$ cat src/rtl/muldiv_unit.sv
// Iterative RV32M multiply/divide unit: shift-add multiply, restoring divide, 34-cycle latency.
// Define MULDIV_FAST_MUL_EN to replace the iterative multiply with a single-cycle 33x33 multiplier.
module muldiv_unit #(
  parameter int XLEN = 32
) (
  input  logic            clk,
  input  logic            rst_n,
  input  logic            start,
  input  logic            kill,
  input  logic [2:0]      funct3,
  input  logic [XLEN-1:0] rs1_data,
  input  logic [XLEN-1:0] rs2_data,
  input  logic [4:0]      rd_num,
  output logic            busy,
  output logic            wb_en,
  output logic [4:0]      wb_rd,
  output logic [XLEN-1:0] wb_data
);

  typedef enum logic [1:0] {IDLE, CALC, FIX, DONE} state_t;

  localparam logic [2:0] OP_MUL    = 3'b000;
  localparam logic [2:0] OP_MULH   = 3'b001;
  localparam logic [2:0] OP_MULHSU = 3'b010;

  state_t              state_q;
  logic [5:0]          cnt_q;
  logic [2:0]          op_q;
  logic [XLEN-1:0]     opnd_q;
  logic [2*XLEN-1:0]   acc_q;
  logic                neg_q;
  logic                divzero_q;
  logic [4:0]          wb_rd_q;
  logic [XLEN-1:0]     wb_data_q;

  logic                is_div;
  logic                a_neg;
  logic                b_neg;
  logic                res_neg;
  logic [XLEN-1:0]     a_mag;
  logic [XLEN-1:0]     b_mag;
  logic [XLEN:0]       mul_sum;
  logic [XLEN:0]       div_shift;
  logic [XLEN:0]       div_diff;
  logic                div_ge;
  logic [2*XLEN-1:0]   acc_d;
  logic [2*XLEN-1:0]   prod_fix;
  logic [XLEN-1:0]     quot_fix;
  logic [XLEN-1:0]     rem_fix;
  logic [XLEN-1:0]     wb_data_d;

  // Operand signedness and the sign the magnitude result must take in FIX.
  always_comb begin
    is_div  = funct3[2];
    a_neg   = rs1_data[XLEN-1] & (is_div ? ~funct3[0] : (funct3 == OP_MULH || funct3 == OP_MULHSU));
    b_neg   = rs2_data[XLEN-1] & (is_div ? ~funct3[0] : (funct3 == OP_MULH));
    a_mag   = a_neg ? -rs1_data : rs1_data;
    b_mag   = b_neg ? -rs2_data : rs2_data;
    res_neg = (is_div && funct3[1]) ? a_neg : (a_neg ^ b_neg);
  end

  // One iteration: acc holds {partial, multiplier} or {remainder, dividend/quotient}.
  always_comb begin
    mul_sum   = {1'b0, acc_q[2*XLEN-1:XLEN]} + (acc_q[0] ? {1'b0, opnd_q} : {(XLEN+1){1'b0}});
    div_shift = {acc_q[2*XLEN-1:XLEN], acc_q[XLEN-1]};
    div_diff  = div_shift - {1'b0, opnd_q};
    div_ge    = ~div_diff[XLEN];
    if (op_q[2])
      acc_d = {(div_ge ? div_diff[XLEN-1:0] : div_shift[XLEN-1:0]), acc_q[XLEN-2:0], div_ge};
    else
      acc_d = {mul_sum, acc_q[XLEN-1:1]};
  end

  // A zero divisor naturally yields remainder |a|, so only the quotient needs forcing.
  always_comb begin
    prod_fix = neg_q ? -acc_q : acc_q;
    quot_fix = divzero_q ? {XLEN{1'b1}} : (neg_q ? -acc_q[XLEN-1:0] : acc_q[XLEN-1:0]);
    rem_fix  = neg_q ? -acc_q[2*XLEN-1:XLEN] : acc_q[2*XLEN-1:XLEN];
    case (op_q)
      OP_MUL:           wb_data_d = prod_fix[XLEN-1:0];
      3'b001, 3'b010,
      3'b011:           wb_data_d = prod_fix[2*XLEN-1:XLEN];
      3'b100, 3'b101:   wb_data_d = quot_fix;
      default:          wb_data_d = rem_fix;
    endcase
  end

`ifdef MULDIV_FAST_MUL_EN
  logic [2*XLEN+1:0] fast_a;
  logic [2*XLEN+1:0] fast_b;
  logic [2*XLEN+1:0] fast_prod;

  always_comb begin
    fast_a    = {{(XLEN+2){a_neg}}, rs1_data};
    fast_b    = {{(XLEN+2){b_neg}}, rs2_data};
    fast_prod = fast_a * fast_b;
  end
`endif

  always_ff @(posedge clk) begin
    if (!rst_n) begin
      state_q   <= IDLE;
      cnt_q     <= 6'd0;
      op_q      <= 3'd0;
      opnd_q    <= '0;
      acc_q     <= '0;
      neg_q     <= 1'b0;
      divzero_q <= 1'b0;
      wb_rd_q   <= 5'd0;
      wb_data_q <= '0;
    end else if (kill) begin
      state_q <= IDLE;
    end else begin
      case (state_q)
        IDLE: begin
          if (start) begin
            op_q      <= funct3;
            wb_rd_q   <= rd_num;
            neg_q     <= res_neg;
            divzero_q <= is_div && (rs2_data == '0);
            cnt_q     <= 6'd0;
            opnd_q    <= is_div ? b_mag : a_mag;
            acc_q     <= {{XLEN{1'b0}}, (is_div ? a_mag : b_mag)};
            state_q   <= CALC;
`ifdef MULDIV_FAST_MUL_EN
            if (!is_div) begin
              acc_q   <= fast_prod[2*XLEN-1:0];
              neg_q   <= 1'b0;
              state_q <= FIX;
            end
`endif
          end
        end
        CALC: begin
          acc_q <= acc_d;
          cnt_q <= cnt_q + 6'd1;
          if (cnt_q == 6'd31)
            state_q <= FIX;
        end
        FIX: begin
          wb_data_q <= wb_data_d;
          state_q   <= DONE;
        end
        default: state_q <= IDLE;
      endcase
    end
  end

  assign busy    = (state_q != IDLE);
  assign wb_en   = (state_q == DONE) && !kill;
  assign wb_rd   = wb_rd_q;
  assign wb_data = wb_data_q;

endmodule

$ cat config.mk
export PLATFORM = asap7
export DESIGN_NAME = muldiv_unit
export DESIGN_NICKNAME = d
export VERILOG_FILES = /design/src/rtl/muldiv_unit.sv
export SDC_FILE = /design/constraint.sdc
export NUM_CORES = 1
export LEC_CHECK = 0
export BUFFER_PORTS_ARGS = -buffer_cell BUFx2_ASAP7_75t_R
export CAP_MARGIN = 10
export CELL_PAD_IN_SITES_DETAIL_PLACEMENT = 1
export CELL_PAD_IN_SITES_GLOBAL_PLACEMENT = 1
export CORE_UTILIZATION = 40
export CORNER = BC
export DETAILED_ROUTE_END_ITERATION = 10
export PLACE_DENSITY_LB_ADDON = 0.1
export SLEW_MARGIN = 25
export SYNTH_ARGS = -nofsm -noshare
export SYNTH_HDL_FRONTEND = slang
export SYNTH_SLANG_ARGS = --single-unit
export TNS_END_PERCENT = 10
$ cat constraint.sdc
# times in ps, capacitances in fF
create_clock -name clk -period 535 [get_ports clk]
set_clock_uncertainty 15 [all_clocks]
set_input_delay 53.5 -clock clk [delete_from_list [all_inputs] [get_ports clk]]
set_output_delay 53.5 -clock clk [all_outputs]
set_load 5 [all_outputs]
Yosys cells after proc, flatten, opt, wreduce, memory -nomap -nowiden

Cells that the tools add are included.

Add/subtract/negate cells: 8
Equal/unequal tests: 13
Muxes and demuxes: 22
Bitwise gates (word level): 7
Reductions and logical operators: 17

Operators with widths:

| cell                                           | count |
|---|---|
| two-way mux 32 bit                             | 9 |
| two-way mux 64 bit                             | 3 |
| negator 32 bit                                 | 4 |
| one-hot mux 64 bit (2 select lines)            | 1 |
| one-hot mux 32 bit (3 select lines)            | 1 |
| negator 64 bit                                 | 1 |
| adder 32 x 32 -> 33 bit                        | 1 |
| subtractor 33 x 32 -> 33 bit                   | 1 |
| logical NOT 32 bit                             | 1 |
| one-hot mux 6 bit (2 select lines)             | 1 |
| == test 3 x 2 -> 1 bit (second input constant) | 3 |
| adder 6 x 1 -> 6 bit (second input constant)   | 1 |
| == test 3 x 1 -> 1 bit (second input constant) | 2 |
| == test 3 bit (second input constant)          | 2 |
| == test 6 x 5 -> 1 bit (second input constant) | 1 |
| two-way mux 6 bit                              | 1 |
| one-hot mux 2 bit (3 select lines)             | 1 |
| AND reduction 3 bit                            | 2 |
| == test 2 bit (second input constant)          | 2 |
| two-way mux 2 bit                              | 2 |
| != test 2 bit (second input constant)          | 2 |
| NOT 1 bit                                      | 4 |
| AND reduction 2 bit                            | 2 |
| nonzero test 2 bit                             | 2 |
| 11 further kinds                               | 17 |

Bits in registers: 146
Input bits: 76
Output and inout bits: 39
Word-level logic and storage cells: 76

Logic depth before layout (Yosys ltp)

Gate-level depths: netlist of the first run.

Word-level depth: 8
Depth in mapped cells: 18
Depth with buffers taken out: 12

Worst setup path before layout of the first run

OpenSTA, ideal clock, no wires.

Path kind: register to register
Start point: register acc_q[0]
End point: register acc_q[63]
Data arrival time: 438.3 ps
Required time: 504.8 ps
Setup slack: 66.5 ps
Stages on the path, launching flop included: 19
Cells stage by stage: DFFHQNx1 BUFx3 BUFx2 BUFx2 BUFx2 BUFx2 BUFx2 OR3x1 FAx1 INVx1 OR4x1 OA21x2 AO21x1 AO221x1 AO21x1 AO21x1 OAI21x1 AND4x1 OA211x2

Cells in the longest elaborated chain, start to end: 4

RTL lines:

| item                                | line | RTL |
|---|---|---|
| start: declaration                  | 30   | `logic [2*XLEN-1:0] acc_q;` |
| start signal: assignment            | 123  | `acc_q <= {{XLEN{1'b0}}, (is_div ? a_mag : b_mag)};` |
| two-way mux 32 bit                  | 64   | `mul_sum = {1'b0, acc_q[2*XLEN-1:XLEN]} + (acc_q[0] ? {1'b0, opnd_q} : {(XLEN+1){1'b0}});` |
| adder 32 x 32 -> 33 bit             | 64   |  |
| two-way mux 64 bit                  | 68   | `if (op_q[2])` |
| one-hot mux 64 bit (2 select lines) | 114  | `case (state_q)` |

Every way passes these cells.
A chain may end at the register's enable or synchronous reset.

Worst setup path in the final report of the first run

Start point: register acc_q[0]
End point: register acc_q[60]

Same word-level chain as after synthesis.

==> run metrics, run 1 <==
status completed; Setup crit end kind flip-flop; global-route wire length before repair 12,800 um; clk buf depth 2; WL final 9030 um; CP startpoint kind flip-flop; simple-gate portion of the synthesized area 27.4%; Filler Cells Inserted 4,344; Inserted Clock Buffers 17; most common flop cell mapped by yosys DFFHQNx1; post-synth net total 2,441; flops & latches, synth 146; row count 95; crit-path max FO 59; cell area after layout 283 um2; Worst slew margin 22.4%; cells after synthesis 2,363; Die Height 28.0 um; Adder-Cell Fraction of Synth Area 1.81%; die area 782 um2; WL/cell 3.49 um; largest family of logic cells by synthesized area compound AO/OA/AOI/OAI gates; vias in the first global route 20,290; Max Freq 2290 MHz; Placed Area 274 um2; peak supply drop 3.75 mV; post-route minimum period 437 ps; Hold Buf Count CTS 2; Initial Util 40.6%; Compound-Gate Fraction of Synth Area 30.8%; worst skew pair latency 64 ps; Final HPWL DP 7070 um; Leak Pwr 213 nW; worst r2r path cells 10; PwrDens 5940 nW/um2; Total GRT Usage 13.4%; Crit. Startpoint acc_q[0]$_SDFFE_PN0P_; Post-CTS Repair Setup Buffers 0; synthesized area per cell 0.114 um2; Clock transition at path regs 12 ps; antenna fix cells 0; # setup viols final 0; Core Util, Final 42.6%; r2r endpoint acc_q[60]$_SDFFE_PN0P_; RSZ-0062 raised after global routing no; worst setup path endpoint acc_q[60]$_SDFFE_PN0P_; Async SR Flop Fraction 0%; number of port buffers 114; drt first pass iters 5; CTS tree built; ANT nets after route 0; CTS root buffer BUFx8; most frequent cells in the layout XNOR2x2 (235), AO21x1 (211), AND2x2 (163); pin count of the biggest net entering global routing 63; H-tree levels 4; Worst Tran Pin Value 248 ps; multi-input logic area 205 um2; Worst Path Arrival 481 ps; Post-Syn Area 270 um2; class of the worst hold path in -> reg; # DRC 0; reg-to-reg setup timing slack 98 ps; most common cell after layout, fill and taps aside XNOR2x2; XOR/XNOR Fraction of Synth Area 16.1%; Iter 0 DRT Violations 473; RR Startpoint acc_q[0]$_SDFFE_PN0P_; fin. max-slew vios 0; Yosys warnings 1; Layout area overhead 4.92%; Tcrit/Tclk final 81.6%; num ports 115; post_cts resized 0; post-synthesis cell type count 47; Total Nets Final 2,412; RD Place Congestion 0.611; max capacitance violation total 0; clock sinks 146; Final Hold Vio Count 0; core area 665 um2; Worst EP required 580 ps; grt ovf 0; Vias per Instance 9.01; Seq. cell area 42.6 um2; WS Path Type reg -> reg; Power, Total 1.68 mW; total negative slack 0 ps; Seq/Total Area, Yosys 15.8%; share of layout cells above drive strength 1 46.4%; Vias 23,281; Die W 28.0 um
[final cells by class]
cell class | instances | area share, %
Inverter | 154 | 2.40
Timing Repair Buffer | 156 | 4.33
Clock inverter | 12 | 0.938
Multi-Input combinational cell | 1859 | 72.6
Clock buffer | 20 | 2.27
Sequential cell | 146 | 15.1
Tap cell | 238 | 2.45
[state kept, by name, indices dropped and copies added, names as in the netlist]
signal / count
divzero_q: 1
op_q: 3
acc_q: 64
cnt_q: 6
opnd_q: 32
neg_q: 1
wb_data: 32
wb_rd: 5
state_q: 2
[synth_stat cells (2+ instances only)]
cell	number	area, um2
OA33x2	4	0.583
NAND2x1	145	12.7
AO211x2	6	1.40
NAND3x1	6	0.962
FAx1	2	0.408
NOR3x1	5	0.802
XOR2x2	36	5.77
AO31x2	7	1.63
XNOR2x2	235	37.7
OAI21x1	38	4.43
OR3x1	133	11.6
OAI22x1	5	0.729
BUFx2	195	14.2
AO22x1	20	2.62
OR5x1	15	1.75
OR2x2	72	6.30
BUFx3	8	0.700
INVx1	151	6.60
AND3x1	106	9.27
AOI22x1	2	0.292
DFFHQNx1	146	42.6
AOI211x1	7	1.22
MAJx2	34	4.46
OA22x2	3	0.437
AND5x1	14	1.63
AND2x2	163	14.3
AO221x1	42	6.12
NOR2x1	89	7.79
OA221x2	4	0.933
OR4x1	33	3.37
AND4x1	30	3.06
AO21x1	211	18.5
AOI21x1	23	2.68
OA211x2	162	18.9
OA31x2	9	1.97
AO32x1	38	4.43
OA21x2	152	15.5
INVx2	3	0.175
[critical path, stage by stage, from the launching register on]
cell and delay (ps):
DFFHQNx2 71, BUFx6f 30, OR5x1 57, AND3x1 27, OA221x2 31, AO32x1 23, AO21x1 26, OA221x2 29
XOR2x2 26, NAND2x1 6, AO32x1 25
[routing by layer]
| metal | track usage [%] | share of wire (%) | vias up | routed length [um] |
|---|---|---|---|---|
| M1 | - | - | 8333 | - |
| M2 | 33.4 | 42 | 13507 | 3820 |
| M3 | 26.5 | 48 | 1325 | 4300 |
| M4 | 2.70 | 8.0 | 112 | 725 |
| M5 | 2.51 | 2.0 | 2 | 183 |
| M6 | 0 | 0 | 2 | 0 |
| M7 | 0 | 0.011 | - | 1 |
[worst min-delay path by stage]
stage                              from                  endpoint  slack, ps  cells past startpoint
5_1_grt                       rd_num[3]     wb_rd[3]$_SDFFE_PN0P_          8                      3
3_3_place_gp   wb_data[11]$_SDFFE_PN0P_  wb_data[11]$_SDFFE_PN0P_         30                      2
6_report                      rd_num[2]     wb_rd[2]$_SDFFE_PN0P_         11                      3
4_1_cts                       rd_num[2]     wb_rd[2]$_SDFFE_PN0P_          4                      3
3_5_place_dp   wb_data[11]$_SDFFE_PN0P_  wb_data[11]$_SDFFE_PN0P_         30                      2
2_1_floorplan  wb_data[11]$_SDFFE_PN0P_  wb_data[11]$_SDFFE_PN0P_         29                      2
[power by group]
| group | total [mW] | switching (mW) | internal [mW] |
|---|---|---|---|
| Clock | 0.628 | 0.253 | 0.374 |
| Combinational | 0.572 | 0.280 | 0.291 |
| Sequential | 0.483 | 0.0473 | 0.435 |
| Total | 1.68 | 0.581 | 1.10 |
[metrics by stage]
stage	worst slack (ps)	std cells	hold slack, ps
after detailed placement	103	2551	30.5
after global placement	111	2550	30.3
after global routing	91.2	2585	7.62
after floorplan	66.5	2363	28.8
after CTS	99.8	2585	3.54
final	98.2	2585	11.4
[cell families after synthesis]
| family | after synthesis |
|---|---|
| AOI/OAI and AO/OA | 737 |
| xor gates and xnor gates | 271 |
| adders and majority gates | 36 |
| buffers and inverters | 358 |
| DFF | 146 |
| and+or+nand+nor | 815 |
(Power assumes the default switching activity.)
==> run 2: changes to the inputs <==
--- a/config.mk
+++ b/config.mk
@@ -5,6 +5,7 @@
 export SDC_FILE = /design/constraint.sdc
 export NUM_CORES = 1
 export LEC_CHECK = 0
+export ABC_AREA = 1
 export BUFFER_PORTS_ARGS = -buffer_cell BUFx2_ASAP7_75t_R
 export CAP_MARGIN = 10
 export CELL_PAD_IN_SITES_DETAIL_PLACEMENT = 1
==> constraint.sdc (replaced) <==
# times in ps, capacitances in fF
create_clock -name clk -period 454 [get_ports clk]
set_clock_uncertainty 15 [all_clocks]
set_input_delay 45.4 -clock clk [delete_from_list [all_inputs] [get_ports clk]]
set_output_delay 45.4 -clock clk [all_outputs]
set_load 5 [all_outputs]
==> run 2 against run 1 <==
Net effect:
- utilization increased by 0.068 points
- sequential share of layout area decreased by 1.5 points
- combinational power increased by 47%
- highest routed layer is now M5
- hold slack got worse by 7.0 ps
- maximum frequency increased by 13%
- count of clock-buffer cells in the layout decreased by 3
- clock power increased by 4.8%
- sequential cell count unchanged
- sequential power increased by 17%
- critical endpoint is now acc_q[57]$_SDFFE_PN0P_
- die area increased by 9.8%
- register-to-register slack got worse by 31 ps
==> run metrics, run 2 <==
status completed; post-route minimum period 387 ps; CTS tree built; worst-path cell chain INVx1 > NAND2x1 > INVx1 > FAx1 > INVx1 > NOR2x1 > OAI21x1 > OAI21x1 > NAND2x1 > AOI21x1 > OAI21x1 > NAND2x2 > OAI21x1 > AOI21x1 > NAND2x1 > AOI21x1; core area 736 um2; num ports 115; Compound-Gate Fraction of Synth Area 36.8%; Die Height 29.3 um; share of the synthesized area in the top cell type 14.3%; Worst EP required 486 ps; Total GRT Usage 14.0%; Final Hold Vio Count 0; Vias per Instance 8.06; clk buf depth 2; most frequent cells in the layout INVx1 (338), NAND2x1 (338), NOR2x1 (284); M3 WL 5030 um; most common cell in the netlist INVx1; die area 858 um2; Async SR Flop Fraction 0%; Leak Pwr 217 nW; Tcrit/Tclk final 85.2%; Worst Tran Pin Value 195 ps; CP startpoint kind flip-flop; Adder-Cell Fraction of Synth Area 0.137%; slowest stage delay, CP 56 ps; Internal Power 1.23 mW; # DRC 0; clock sinks 146; Clock transition at path regs 12 ps; CP most frequent cell OAI21x1; Logic pwr share 40.8%; Worst Path Arrival 418 ps; Vias 25,121; kind of cell adding the most delay to the critical path simple AND/OR/NAND/NOR gates; peak supply drop 3.59 mV; sw frac 40.5%; Final HPWL DP 8360 um; Max Freq 2590 MHz; XOR/XNOR Fraction of Synth Area 9.47%; Post-Syn Area 298 um2; r2r endpoint acc_q[57]$_SDFFE_PN0P_; Layout area overhead 5.30%; wl on M2 4180 um; Clock power frac 31.9%; Total Nets Final 2,931; drt first pass iters 4; synthesized area per cell 0.106 um2; worst skew pair latency 70 ps; H-tree levels 4; sequential power share 27.3%; Setup crit end kind flip-flop; crit-path max FO 24; CTS root buffer BUFx8; net switching power 0.836 mW; Area contributors post-synth DFFHQNx1 (14%), AOI21x1 (11%), OAI21x1 (10%); cells after synthesis 2,810; HP Start rs1_data[4]; post-route setup slack 67.3 ps; Buffers & Inverters on Critical Path 3; Seq/Total Area, Yosys 14.3%; Die W 29.3 um; PwrDens 6580 nW/um2; simple-gate portion of the synthesized area 29.3%; Iter 0 DRT Violations 306; class of the worst hold path in -> reg; grt ovf 0; RSZ-0062 raised after global routing no; # setup viols final 0; hold worst-path end opnd_q[4]$_SDFFE_PN0P_; reg-to-reg setup timing slack 67 ps; Worst slew margin 39.0%; RD Place Congestion 0.627; hold depth 4; Setup WS pre-CTS 84.2 ps; pin count of the biggest net entering global routing 56; max reg flops 64; Top reg by flops acc_q; RR Startpoint opnd_q[0]$_SDFFE_PN0P_; global-route wire length before repair 14,500 um; worst hold margin 4.40 ps; post-synthesis cell type count 44; CP max stage cell NAND2x2; number of port buffers 114; worst r2r path cells 16; row count 100; most frequent cells after synthesis INVx1 (341), NAND2x1 (338), NOR2x1 (284); total negative slack 0 ps; fin. max-slew vios 0; post_cts resized 0; Initial Util 40.5%; antenna fix cells 0; Power, Total 2.06 mW; post-synth net total 2,888; M4 WL post-DR 751 um; most common flop cell mapped by yosys DFFHQNx1; ANT nets after route 0; share of layout cells above drive strength 1 25.8%; WS Path Type reg -> reg; Yosys warnings 1; WL final 10,200 um; Inserted Clock Buffers 17; WL/cell 3.27 um; flops & latches, synth 146; largest family of logic cells by synthesized area compound AO/OA/AOI/OAI gates; max capacitance violation total 0; area leader, netlist DFFHQNx1; Core Util, Final 42.6%; vias in the first global route 22,896
==> run 2: how the worst max path moves through the flow <==
stage | depth (start not counted) | slack, ps | startpoint | end
2_1_floorplan | 17 | 151 | acc_q[31]$_SDFFE_PN0P_ | acc_q[35]$_SDFFE_PN0P_
3_3_place_gp | 13 | 90 | acc_q[33]$_SDFFE_PN0P_ | acc_q[57]$_SDFFE_PN0P_
3_5_place_dp | 13 | 84 | acc_q[33]$_SDFFE_PN0P_ | acc_q[57]$_SDFFE_PN0P_
4_1_cts | 13 | 80 | acc_q[33]$_SDFFE_PN0P_ | acc_q[57]$_SDFFE_PN0P_
5_1_grt | 13 | 57 | acc_q[35]$_SDFFE_PN0P_ | acc_q[57]$_SDFFE_PN0P_
6_report | 16 | 67 | opnd_q[0]$_SDFFE_PN0P_ | acc_q[57]$_SDFFE_PN0P_
==> run 2: metal layers <==
metal	track usage [%]	vias to the layer above	part of all wire, %
M6	0	0	0
M4	2.94	128	7.4
M1	-	9299	-
M5	2.65	0	2.3
M7	0	-	0
M2	33.4	14471	41
M3	29.0	1223	49
==> run 2: logic make-up (layout without fill, tap and decap cells) <==
group,after synthesis,in the layout
AOI/OAI and AO/OA,1006,1006
xor gates and xnor gates,176,176
adders and majority gates,2,2
buffers and inverters,526,582
DFF,146,146
and+or+nand+nor,954,954
==> run 2: cell type report <==
class,count,area (um2)
clock buffer,17,5.31
timing repair buffer,181,14.1
sequential,146,42.6
tap,251,7.32
clock inverter,15,2.32
inverter,369,16.7
multi-input combinational,2138,226
fill,5159,422
==> run 2: per-stage QoR <==
stage | instance area, um2 | std cells
2_1_floorplan | 298 | 2810
3_3_place_gp | 304 | 3058
3_5_place_dp | 304 | 3058
4_1_cts | 314 | 3115
5_1_grt | 314 | 3117
6_report | 314 | 3117
==> run 2: worst min-delay path: cells and delay by family <==
family	cells	cell delay, ps
AO/OA/AOI/OAI	1	16
XOR/XNOR	1	18
buffers and inverters	1	12
AND/OR/NAND/NOR	1	6
==> run 2: timing repair <==
action,in CTS,in global routing
hold buffers,25,2
setup endpoints to repair,0,0
setup buffers,0,0
hold endpoints to repair,14,1
==> run 2: power by group through the flow <==
stage	logic (mW)	clock network, mW	registers (mW)
floorplan	0.733	0	0.549
global placement	0.823	0	0.577
detailed placement	0.828	0	0.577
CTS	0.835	0.663	0.563
global route	0.869	0.681	0.565
finish	0.843	0.658	0.564
==> run 3: changes to the inputs <==
--- a/config.mk
+++ b/config.mk
@@ -10,6 +10,7 @@
 export CAP_MARGIN = 10
 export CELL_PAD_IN_SITES_DETAIL_PLACEMENT = 1
 export CELL_PAD_IN_SITES_GLOBAL_PLACEMENT = 1
+export CORE_ASPECT_RATIO = 1.5
 export CORE_UTILIZATION = 40
 export CORNER = BC
 export DETAILED_ROUTE_END_ITERATION = 10
==> run 3 against run 2 <==
Net effect:
- maximum frequency grew 1.3%
- largest power group unchanged
- combinational power about the same
- die area up 0.26%
==> run metrics, run 3 (synthesized netlist as in run 2, its figures left out) <==
status completed; Clock power frac 33.3%; crit-path max FO 24; H-tree levels 4; max capacitance violation total 0; Worst EP required 495 ps; wl on M2 3550 um; sw frac 39.8%; Worst Path Arrival 423 ps; Hold Buf Count CTS 21; max reg flops 64; worst-path cell chain INVx1 > NAND2x1 > AOI21x1 > AOI21x1 > OAI21x1 > AOI21x1 > INVx2 > OAI21x1 > NAND2x2 > NAND2x1 > OAI21x1 > OAI21x1 > AOI21x1; post-route minimum period 382 ps; Clock transition at path regs 16 ps; Buffers & Inverters on Critical Path 2; CTS root buffer BUFx8; share of layout cells above drive strength 1 25.6%; clock sinks 146; Die Height 35.4 um; CP max stage cell DFFHQNx1; post_cts resized 0; PwrDens 6690 nW/um2; clk buf depth 2; Setup crit end kind flip-flop; num ports 115; Leak Pwr 218 nW; WS Path Type reg -> reg; ANT nets after route 0; final non-filler cell total 3,105; row count 123; Vias 24,814; # DRC 0; M3 WL 5990 um; WL/cell 3.35 um; CTS tree built; Total Nets Final 2,924; Filler Cells Inserted 5,081; global-route wire length before repair 14,700 um; Initial Util 40.3%; Worst Tran Pin Value 160 ps; Vias per Instance 7.99; CP startpoint kind flip-flop; Die W 24.3 um; antenna fix cells 0; Iter 0 DRT Violations 285; Post-CTS Repair Setup Buffers 0; peak supply drop 3.75 mV; WL final 10,400 um; core area 739 um2; # setup viols final 0; total negative slack 0 ps; RSZ-0062 raised after global routing no; Final Hold Vio Count 0; Core Util, Final 42.7%; number of port buffers 114; Top reg by flops acc_q; slowest stage delay, CP 57 ps; Inserted Clock Buffers 17; Logic pwr share 39.9%; Layout area overhead 5.74%; Max Freq 2620 MHz; worst skew pair latency 65 ps; M4 WL post-DR 457 um; Worst slew margin 49.9%; vias in the first global route 23,049; Final HPWL DP 8710 um; Setup WS pre-CTS 91.7 ps; fin. max-slew vios 0; post-route setup slack 72.2 ps; dpl cells 3,051; Internal Power 1.27 mW; kind of cell adding the most delay to the critical path compound AO/OA/AOI/OAI gates; net switching power 0.839 mW; Total GRT Usage 14.3%; sequential power share 26.8%; pin count of the biggest net entering global routing 59; RD Place Congestion 0.634; grt ovf 0; most frequent cells in the layout INVx1 (338), NAND2x1 (338), NOR2x1 (284); drt first pass iters 4; die area 861 um2; class of the worst hold path in -> reg; Tcrit/Tclk final 84.1%
run 3: cell types whose count changed in the layout (fill, tap and decap cells not counted), sizes merged:
cell     previous run  this run
BUF               198       193
CKINVDC             3         8
INV               381       374
run 3: per-layer routing:
metal,vias up,global-route usage [%],part of all wire [%]
M1,9284,-,-
M2,14258,27.5,34
M3,1070,35.1,58
M4,192,1.66,4.4
M5,5,3.91,3.7
M6,5,0,0.0096
M7,-,0.0638,0.11
run 3: worst register-to-register path: stages, from the launching register on:
cell	delay [ps]
DFFHQNx1	57
INVx1	48
NAND2x1	33
AOI21x1	19
AOI21x1	19
OAI21x1	14
AOI21x1	23
INVx2	13
OAI21x1	17
NAND2x2	31
NAND2x1	52
OAI21x1	13
OAI21x1	13
AOI21x1	8
run 3: area by class of cell:
class                      count  area [um2]  share of cell area, %
clock buffer                  19        5.98                   1.90
clock inverter                13        3.16                   1.00
inverter                     369        16.7                   5.28
multi-input combinational   2138         226                   71.6
sequential                   146        42.6                   13.5
tap                          246        7.17                   2.28
timing repair buffer         174        14.0                   4.45
run 3: final timing paths:
path                               start                      end  slack [ps]  cells after the start
setup reg to reg  acc_q[54]$_SDFFE_PN0P_   acc_q[37]$_SDFFE_PN0P_          72                     13
setup / recovery  acc_q[54]$_SDFFE_PN0P_   acc_q[37]$_SDFFE_PN0P_          72                     13
hold / removal              rs1_data[28]  opnd_q[28]$_SDFFE_PN0P_           5                      5
hold reg to reg    cnt_q[1]$_SDFFE_PN0P_    cnt_q[1]$_SDFFE_PN0P_          26                      1
run 3: through the flow:
stage | hold slack, ps | instance area, um2 | power [mW]
final | 4.55 | 315 | 2.11
after global routing | 1.57 | 315 | 2.16
after CTS | 0.0904 | 315 | 2.11
after detailed placement | 26.0 | 304 | 1.41
after global placement | 25.7 | 304 | 1.40
after floorplan | 22.5 | 298 | 1.28
run 3: power groups by stage:
stage / logic [mW] / registers (mW) / clock network, mW
CTS: 0.834 / 0.565 / 0.707
global placement: 0.823 / 0.580 / 0
finish: 0.840 / 0.566 / 0.702
floorplan: 0.733 / 0.549 / 0
global route: 0.866 / 0.567 / 0.723
detailed placement: 0.828 / 0.580 / 0
